<file path="src/rtl/otp_disp_pkg.sv">
// Shared constants for the OTP display decoder: active-low 7-segment glyphs
// (bit6..0 = g..a), anode select codes and the publish FSM state type.
package otp_disp_pkg;

    localparam logic [6:0] GLYPH_0     = 7'h40;
    localparam logic [6:0] GLYPH_1     = 7'h79;
    localparam logic [6:0] GLYPH_2     = 7'h24;
    localparam logic [6:0] GLYPH_3     = 7'h30;
    localparam logic [6:0] GLYPH_4     = 7'h19;
    localparam logic [6:0] GLYPH_5     = 7'h12;
    localparam logic [6:0] GLYPH_6     = 7'h02;
    localparam logic [6:0] GLYPH_7     = 7'h78;
    localparam logic [6:0] GLYPH_8     = 7'h00;
    localparam logic [6:0] GLYPH_9     = 7'h10;
    localparam logic [6:0] GLYPH_A     = 7'h08;
    localparam logic [6:0] GLYPH_B     = 7'h03;
    localparam logic [6:0] GLYPH_C     = 7'h46;
    localparam logic [6:0] GLYPH_D     = 7'h21;
    localparam logic [6:0] GLYPH_E     = 7'h06;
    localparam logic [6:0] GLYPH_F     = 7'h0E;
    localparam logic [6:0] GLYPH_BLANK = 7'h7F;

    localparam logic [1:0] AN_DIGIT0  = 2'b10;
    localparam logic [1:0] AN_DIGIT1  = 2'b01;
    localparam logic [1:0] AN_BLANK   = 2'b11;
    localparam logic [1:0] AN_ILLEGAL = 2'b00;

    typedef enum logic {
        ST_COLLECT = 1'b0,
        ST_PRESENT = 1'b1
    } disp_state_e;

endpackage

</file>
<file path="src/rtl/otp_disp_decoder_seg7.sv">
// Combinational 7-segment pattern to {legal, value} decoder; anything that
// is not one of the 16 hex glyphs reports legal = 0.
module otp_seg7_decode
    import otp_disp_pkg::*;
(
    input  logic [6:0] seg,
    output logic       legal,
    output logic [3:0] value
);

    always_comb begin
        legal = 1'b1;
        value = 4'h0;
        case (seg)
            GLYPH_0: value = 4'h0;
            GLYPH_1: value = 4'h1;
            GLYPH_2: value = 4'h2;
            GLYPH_3: value = 4'h3;
            GLYPH_4: value = 4'h4;
            GLYPH_5: value = 4'h5;
            GLYPH_6: value = 4'h6;
            GLYPH_7: value = 4'h7;
            GLYPH_8: value = 4'h8;
            GLYPH_9: value = 4'h9;
            GLYPH_A: value = 4'hA;
            GLYPH_B: value = 4'hB;
            GLYPH_C: value = 4'hC;
            GLYPH_D: value = 4'hD;
            GLYPH_E: value = 4'hE;
            GLYPH_F: value = 4'hF;
            default: legal = 1'b0;
        endcase
    end

endmodule

</file>
<file path="src/rtl/otp_disp_decoder.sv">
// Recovers the OTP and user-entry digits from multiplexed 7-segment drive and
// publishes them with a valid/ready handshake. OTP_DISP_CHANGE_DET_EN adds code_changed.
//   state      | meaning
//   ST_COLLECT | waiting for all four digits (2 streams x 2 digits) to be captured
//   ST_PRESENT | codes published, code_valid high until code_ready
module otp_disp_decoder
    import otp_disp_pkg::*;
#(
    parameter int STABLE_CYCLES = 4
) (
    input  logic       clk,
    input  logic       reset,
    input  logic [6:0] lfsr_out,
    input  logic [6:0] user_out,
    input  logic [1:0] an,
    input  logic       code_ready,
    input  logic       err_clr,
    output logic       code_valid,
    output logic [7:0] otp_code,
    output logic [7:0] user_code,
    output logic       match,
    output logic       seg_err
`ifdef OTP_DISP_CHANGE_DET_EN
    ,
    output logic       code_changed
`endif
);

    localparam logic [3:0] CNT_MAX = 4'(STABLE_CYCLES);
    localparam logic [3:0] CNT_CAP = 4'(STABLE_CYCLES - 1);

    // Stream index 0 = lfsr_out, 1 = user_out; digit index from the anode.
    logic [1:0][6:0] pat;
    logic [1:0][3:0] dec;
    logic [1:0]      legal;
    logic            sel;
    logic            sel_valid;
    logic            err_now;
    logic            handshake;

    logic [1:0]           prev_an;
    logic [1:0][1:0][6:0] last_q;
    logic [1:0][1:0][3:0] cnt_q;
    logic [1:0][1:0][3:0] cap_q;
    logic [1:0][1:0]      flag_q;
    logic [7:0]           otp_next;
    logic [7:0]           user_next;
    disp_state_e          state;

    assign pat = {user_out, lfsr_out};

    otp_seg7_decode u_dec_otp (.seg(lfsr_out), .legal(legal[0]), .value(dec[0]));
    otp_seg7_decode u_dec_usr (.seg(user_out), .legal(legal[1]), .value(dec[1]));

    assign sel       = (an == AN_DIGIT1);
    assign sel_valid = (an == AN_DIGIT0) || (an == AN_DIGIT1);
    assign err_now   = (an == AN_ILLEGAL) || (sel_valid && !(&legal));
    assign handshake = code_valid && code_ready;
    assign otp_next  = {cap_q[0][1], cap_q[0][0]};
    assign user_next = {cap_q[1][1], cap_q[1][0]};

    always_ff @(posedge clk) begin
        if (reset) begin
            prev_an <= AN_BLANK;
            last_q  <= '0;
            cnt_q   <= '0;
            cap_q   <= '0;
            flag_q  <= '0;
            seg_err <= 1'b0;
        end else begin
            prev_an <= an;
            if (err_now)
                seg_err <= 1'b1;
            else if (err_clr)
                seg_err <= 1'b0;

            if (err_now || !sel_valid) begin
                cnt_q <= '0;
            end else begin
                for (int s = 0; s < 2; s++) begin
                    last_q[s][sel] <= pat[s];
                    if (an == prev_an && pat[s] == last_q[s][sel]) begin
                        if (cnt_q[s][sel] != CNT_MAX)
                            cnt_q[s][sel] <= cnt_q[s][sel] + 4'd1;
                        if (cnt_q[s][sel] == CNT_CAP) begin
                            cap_q[s][sel]  <= dec[s];
                            flag_q[s][sel] <= 1'b1;
                        end
                    end else begin
                        cnt_q[s][sel] <= 4'd1;
                    end
                end
            end

            // Accepting the published codes restarts collection from scratch.
            if (handshake)
                flag_q <= '0;
        end
    end

`ifdef OTP_DISP_CHANGE_DET_EN
    logic [7:0] prev_code;
    logic       prev_seen;
`endif

    always_ff @(posedge clk) begin
        if (reset) begin
            state      <= ST_COLLECT;
            code_valid <= 1'b0;
            otp_code   <= '0;
            user_code  <= '0;
            match      <= 1'b0;
`ifdef OTP_DISP_CHANGE_DET_EN
            code_changed <= 1'b0;
            prev_code    <= '0;
            prev_seen    <= 1'b0;
`endif
        end else begin
`ifdef OTP_DISP_CHANGE_DET_EN
            code_changed <= 1'b0;
`endif
            case (state)
                ST_COLLECT: begin
                    if (&flag_q) begin
                        state      <= ST_PRESENT;
                        code_valid <= 1'b1;
                        otp_code   <= otp_next;
                        user_code  <= user_next;
                        match      <= (otp_next == user_next);
`ifdef OTP_DISP_CHANGE_DET_EN
                        code_changed <= !prev_seen || (otp_next != prev_code);
                        prev_code    <= otp_next;
                        prev_seen    <= 1'b1;
`endif
                    end
                end
                ST_PRESENT: begin
                    if (code_ready) begin
                        state      <= ST_COLLECT;
                        code_valid <= 1'b0;
                        match      <= 1'b0;
                    end
                end
                default: begin
                    state      <= ST_COLLECT;
                    code_valid <= 1'b0;
                end
            endcase
        end
    end

endmodule

</file>
<file path="config.mk">
export PLATFORM = ihp-sg13g2
export DESIGN_NAME = otp_disp_decoder
export DESIGN_NICKNAME = d
export VERILOG_FILES = /design/src/rtl/otp_disp_pkg.sv /design/src/rtl/otp_disp_decoder_seg7.sv /design/src/rtl/otp_disp_decoder.sv
export SDC_FILE = /design/constraint.sdc
export NUM_CORES = 1
export LEC_CHECK = 0
export BUFFER_PORTS_ARGS = -buffer_cell sg13g2_buf_2
export CAP_MARGIN = 20
export CORE_UTILIZATION = 61
export CTS_BUF_LIST = sg13g2_buf_4 sg13g2_buf_8 sg13g2_buf_16
export DETAILED_ROUTE_END_ITERATION = 10
export PLACE_DENSITY = 0.82
export SYNTH_ARGS = -nofsm -noshare
export SYNTH_HDL_FRONTEND = slang
export SYNTH_SLANG_ARGS = --single-unit
</file>
<file path="constraint.sdc">
create_clock -name clk -period 1.7 [get_ports clk]
set_clock_uncertainty 0.1 [all_clocks]
set_input_delay 0.085 -clock clk [delete_from_list [all_inputs] [get_ports clk]]
set_output_delay 0.085 -clock clk [all_outputs]
set_load 0.1 [all_outputs]
</file>
-- After elaboration in Yosys (flattened, before gate mapping)
Index checks and enable logic that the tools add are counted.
- output and inout port bits: 19
- register bits: 86
- logic and storage cells: 140
- reduce and logical (&&, ||, !) cells: 24
- equality and inequality tests: 44
- mux-type cells: 38
- add/sub/neg operators: 2
- bitwise gates (word level): 9
- order comparisons: 2
- operator list (cell ; count):
    $pmux 4 s15 ; 2
    $eq 7x7->1 const B ; 8
    $eq 7x5->1 const B ; 6
    $eq 7x6->1 const B ; 6
    $mux 7 ; 5
    $bwmux 8 ; 4
    $mux 8 ; 4
    $reduce_or 16->1 ; 2
    $bwmux 14 ; 2
    $eq 7x2->1 const B ; 4
    $eq 7x4->1 const B ; 4
    $mux 4 ; 5
    $eq 7x3->1 const B ; 2
    $eq 7x7->1 ; 2
    $logic_not 7->1 ; 2
    $and 6x6->6 ; 2
    $mux 1 ; 10
    $add 4x1->4 const B ; 2
    $eq 4x2->1 const B ; 2
    $eq 8x8->1 ; 1
    $ne 4x3->1 const B ; 2
    $or 2x2->2 ; 4
    $demux 7 s1 ; 1
    $not 6->6 ; 1
    other kinds (21) ; 36

-- Longest topological paths before layout
- depth after elaboration: 10
- mapped depth: 11

-- Modules after synthesis
A second synthesis with hierarchy kept.
- cell total of the unflattened synthesis: 663
- area, all modules: 10009.7 µm²
- by module, submodules not included (module ; cells each ; sequential area each (µm²) ; area an instance (µm²) ; instances):
    otp_disp_decoder ; 535 ; 4213.0 ; 8478.6 ; 1
    otp_seg7_decode ; 64 ; 0.0 ; 765.6 ; 2

-- Least setup slack after synthesis
Ideal clock, no wire load.
- path type: input to register
- from: input an[0]
- to: register cap_q[4] in the netlist's numbering
- setup slack: 242 ps
- data required time: 1482 ps
- arrival time: 1239 ps
- stages: 11
- path through: buf_8 nor2b_2 buf_8 mux2_1 nor2_1 or4_1 nor4_2 buf_8 nand4_1 buf_4 mux2_1
- word-level cells in the longest chain between the ends: 7
- elaborated cells between the ends (all ways): 24
- RTL lines (element ; line ; RTL):
    from (decl) ; otp_disp_decoder.sv:15 ; input logic [1:0] an,
    branches (longest 7 deep; another with $mux 7) ; -- ;
    to (signal, indexed assignment) ; otp_disp_decoder.sv:86 ; cap_q[s][sel] <= dec[s];
    to (decl) ; otp_disp_decoder.sv:44 ; logic [1:0][1:0][3:0] cap_q;
Parallel ways; which one is timed is not known. The select of a mux whose other input is x is not followed.
A chain may end at the register's enable or synchronous reset.

-- Worst setup path after layout
- from: input lfsr_out[2]
- to: register seg_err
- word-level cells in the longest chain between the ends: 8
- elaborated cells between the ends (all ways): 24
- RTL lines (element ; line ; RTL):
    from (decl) ; otp_disp_decoder.sv:13 ; input logic [6:0] lfsr_out,
    $eq 7x7->1 (tied with other cells) ; otp_disp_decoder_seg7.sv:14 ; case (seg)
    $reduce_or 16->1 (no line) * ; -- ;
    $mux 1 * ; otp_disp_decoder_seg7.sv:14 ;
    $reduce_and 2->1 * ; otp_disp_decoder.sv:57 ; assign err_now = (an == AN_ILLEGAL) || (sel_valid && !(&legal));
    $logic_not 1->1 * ; otp_disp_decoder.sv:57 ;
    $logic_and 1x1->1 * ; otp_disp_decoder.sv:57 ;
    $logic_or 1x1->1 * ; otp_disp_decoder.sv:57 ;
    $mux 1 / $reduce_bool 2->1 (equally long branches) ; -- ;
    to (signal assigned) ; otp_disp_decoder.sv:69 ; seg_err <= 1'b0;
    to (signal assigned) ; otp_disp_decoder.sv:73 ; seg_err <= 1'b1;
    to (signal assigned) ; otp_disp_decoder.sv:75 ; seg_err <= 1'b0;
    to (decl) ; otp_disp_decoder.sv:22 ; output logic seg_err
Mark *: on every way between the ends. The rest lies on a longest branch, timed or not.

==> results.cfg <==
[cells_and_area]
n_fill_cell = 638
num_antenna_cells = 0
syn_to_final_growth_pct = 22.2
final_nets = 842
drive_above_1_share = 0.112
final_util = 0.759
stdcell_count = 830
multi_input_area_sq_mm = 0.00472
ff_latch_area_sq_mm = 0.00421

[clocking]
clock_path_buffers = 2
cts_tree = done
root_buffer = buf_4
clkSinkCount = 86
worstSkewPairLatency_ns = 0.46
cts_inserted_buffers = 17
clk_pin_slew_ns = 0.04
htreeDepth = 4

[detailed_routing]
wirelength_microns = 18700
ant_nets = 0
vias_per_cell = 6.03
drt-initial-drc-count = 399
drc = 0
via_count = 5001
wl_per_cell_microns = 22.5
drtPass1Iterations = 5

[timing]
finalSetupViolations = 0
worst_pin_slew_ns = 0.352
fin_ws_ns = 0.0206
drv_fanout = 1
fin_crit_sh = 0.988
slew_headroom = 0.860
drv_slew = 0
fin_crit_ns = 1.68
max_freq_mhz = 595
final_hold_viol_count = 0

[global_route]
grtUsagemetal2 = 0.282
antenna_found_initial = 0
grt_pass1_wl_microns = 30600
grt_use_metal4 = 0.00420
gr-total-overflow = 0
track_usage = 0.100
grt_max_degree = 17
grt_busiest_layer = Metal2
grt_pass1_vias = 4841
grtUsagemetal3 = 0.134

[synth]
yosys_warnings = 1
synth_largest_area_cell = dfrbpq_1
syn-cell-area_sq_mm = 0.00974
ys_seq_area_frac = 0.433
synthTopCellsByArea = dfrbpq_1, mux2_1, a21oi_1
synthCells = 627
avgSynthCellArea_sq_um = 15.5
ys_ff_latch = 86
synth_common_cells = dfrbpq_1, nand2_1, a21oi_1, nor2_1, mux2_1
yosysUniqueCellTypes = 37
yosys.cell_count.top_type = dfrbpq_1
ys.flop_type = dfrbpq_1
synth_top_area_frac = 0.433

[pwr]
power_w = 0.00516
share_comb_of_total_power = 0.058
p_sw_w = 0.000850
p_int_w = 0.00431
cellPowerDensity_mw_per_mm2 = 434
ir_drop_mv = 8.07
seqPwrFrac = 0.531
power_frac_clock = 0.411
p_sw_frac = 0.165
p_leak_nw = 319

[placed_design]
gp_congestion = 0.471
post-dp-hpwl_microns = 13600
dp.cells = 779
io_buffers = 38
pre_cts_ws_ns = -0.143

[critical_path]
reg2reg_to = cap_q[5]$_SDFFE_PP0P_
crit_slowest_cell = dlygate4sd3_1
cp-endpoint = seg_err$_SDFFE_PP0P_
critPathRequiredTime_ns = 1.94
crit_type = in -> reg
critPathMaxStageDelay_ns = 0.38
crit_start = lfsr_out[2]
startpoint_type = primary input
cp-end-kind = flip-flop
r2r_setup_slack_ns = 0.19
cp.arrival_ns = 1.92
reg2reg_from = last_q[7]$_SDFFE_PP0P_
crit_chain = dlygate4sd3_1, buf_4, buf_2, nor2_1, o21ai_1, nand3_1, a22oi_1, buf_4, buf_1, o21ai_1, a21o_1, dlygate4sd3_1
rr_worst_depth = 8
critPathMaxFanout = 7

[floorplan]
tap-cell-count = 0
num_rows = 33
die_y_microns = 161
dieArea_sq_mm = 0.0260
io_pins = 39
core_area_sq_mm = 0.0157
die_w_microns = 161
start_util = 0.621

[hold_path]
whs_path_depth = 5
hold_class = in -> reg

[run_status]
status = finished with violations
violations = max-fanout violations

[run]
maxCapViolCount = 0
==> critical path, delay by kind of cell <==
kind / cells / cell delay, ns
and+or+nand+nor: 2 / 0.28
buffers and inverters: 6 / 1.15
AOI/OAI and AO/OA: 4 / 0.40
==> logic make-up (layout without fill, tap and decap cells) <==
| logic type | Yosys count | after routing | synth area share |
|---|---|---|---|
| other cells | 1 | 86 | 0.000745 |
| simple gates | 275 | 275 | 0.248 |
| compound gates | 119 | 119 | 0.121 |
| flops | 86 | 86 | 0.433 |
| mux | 42 | 42 | 0.0782 |
| xor+xnor | 22 | 22 | 0.0328 |
| buf+inv | 82 | 200 | 0.0868 |
==> layout make-up <==
type | instances | share of cell area
clock buffers | 17 | 0.0622
clock inverters | 10 | 0.00457
inverters | 29 | 0.0136
multi-input cells | 458 | 0.396
flip-flops and latches | 86 | 0.354
tie cells | 86 | 0.0524
repair buffers | 144 | 0.117
==> worst min-delay path by stage <==
stage | slack [ns] | endpoint | start
4_1_cts | 0.004 | cap_q[15]$_SDFFE_PP0P_ | user_out[6]
2_1_floorplan | 0.11 | seg_err$_SDFFE_PP0P_ | err_clr
5_1_grt | 0.02 | last_q[15]$_SDFFE_PP0P_ | user_out[1]
6_report | 0.01 | last_q[15]$_SDFFE_PP0P_ | user_out[1]
3_3_place_gp | 0.18 | otp_code[6]$_SDFFE_PP0P_ | otp_code[6]$_SDFFE_PP0P_
3_5_place_dp | 0.19 | otp_code[6]$_SDFFE_PP0P_ | otp_code[6]$_SDFFE_PP0P_
==> cells in the final DEF, fill, tap and decap left out, types with 9 or more instances in the layout <==
cell / n
a21oi_1: 59
a221oi_1: 9
a22oi_1: 16
and2_1: 10
buf_1: 66
buf_16: 16
buf_2: 51
dfrbpq_1: 86
dlygate4sd3_1: 19
inv_1: 37
mux2_1: 42
nand2_1: 70
nand2b_1: 21
nand3_1: 18
nand4_1: 10
nor2_1: 49
nor2b_1: 40
nor3_1: 16
o21ai_1: 29
tiehi: 86
xnor2_1: 12
xor2_1: 10
==> sequential cells by signal, summed over array words and instances (netlist names) <==
| signal | count |
|---|---|
| match | 1 |
| user_code | 8 |
| cnt_q | 16 |
| code_valid | 1 |
| seg_err | 1 |
| prev_an | 2 |
| otp_code | 8 |
| flag_q | 4 |
| state | 1 |
| cap_q | 16 |
| last_q | 28 |
==> stage by stage <==
| stage | instance area, sq um | setup TNS (ns) | hold slack (ns) |
|---|---|---|---|
| detailed placement | 10700 | -1.65 | 0.187 |
| finish | 11900 | 0 | 0.0133 |
| global placement | 10700 | -0.842 | 0.183 |
| CTS | 11800 | 0 | 0.00432 |
| global route | 11900 | -0.0278 | 0.0225 |
| floorplan | 10400 | 0 | 0.113 |
==> metal layers <==
layer | vias to the layer above | wire, microns
Metal2 | 2261 | 10200
Metal3 | 233 | 7280
Metal5 | - | 37
Metal1 | 2503 | -
Metal4 | 4 | 1240
==> power groups by stage <==
stage               Sequential, W  Clock (W)  Combinational [W]
floorplan                 0.00278          0           0.000197
global placement          0.00277          0           0.000245
detailed placement        0.00277          0           0.000253
CTS                       0.00274    0.00215           0.000282
global route              0.00274    0.00224           0.000327
finish                    0.00274    0.00212           0.000299
==> timing repair <==
action	in CTS	in global routing
hold endpoints to repair	53	1
setup buffers	0	4
endpoints found under the setup margin	0	12
hold buffers	20	1
resized for setup	0	12
Power figures use the tool's default switching activity.
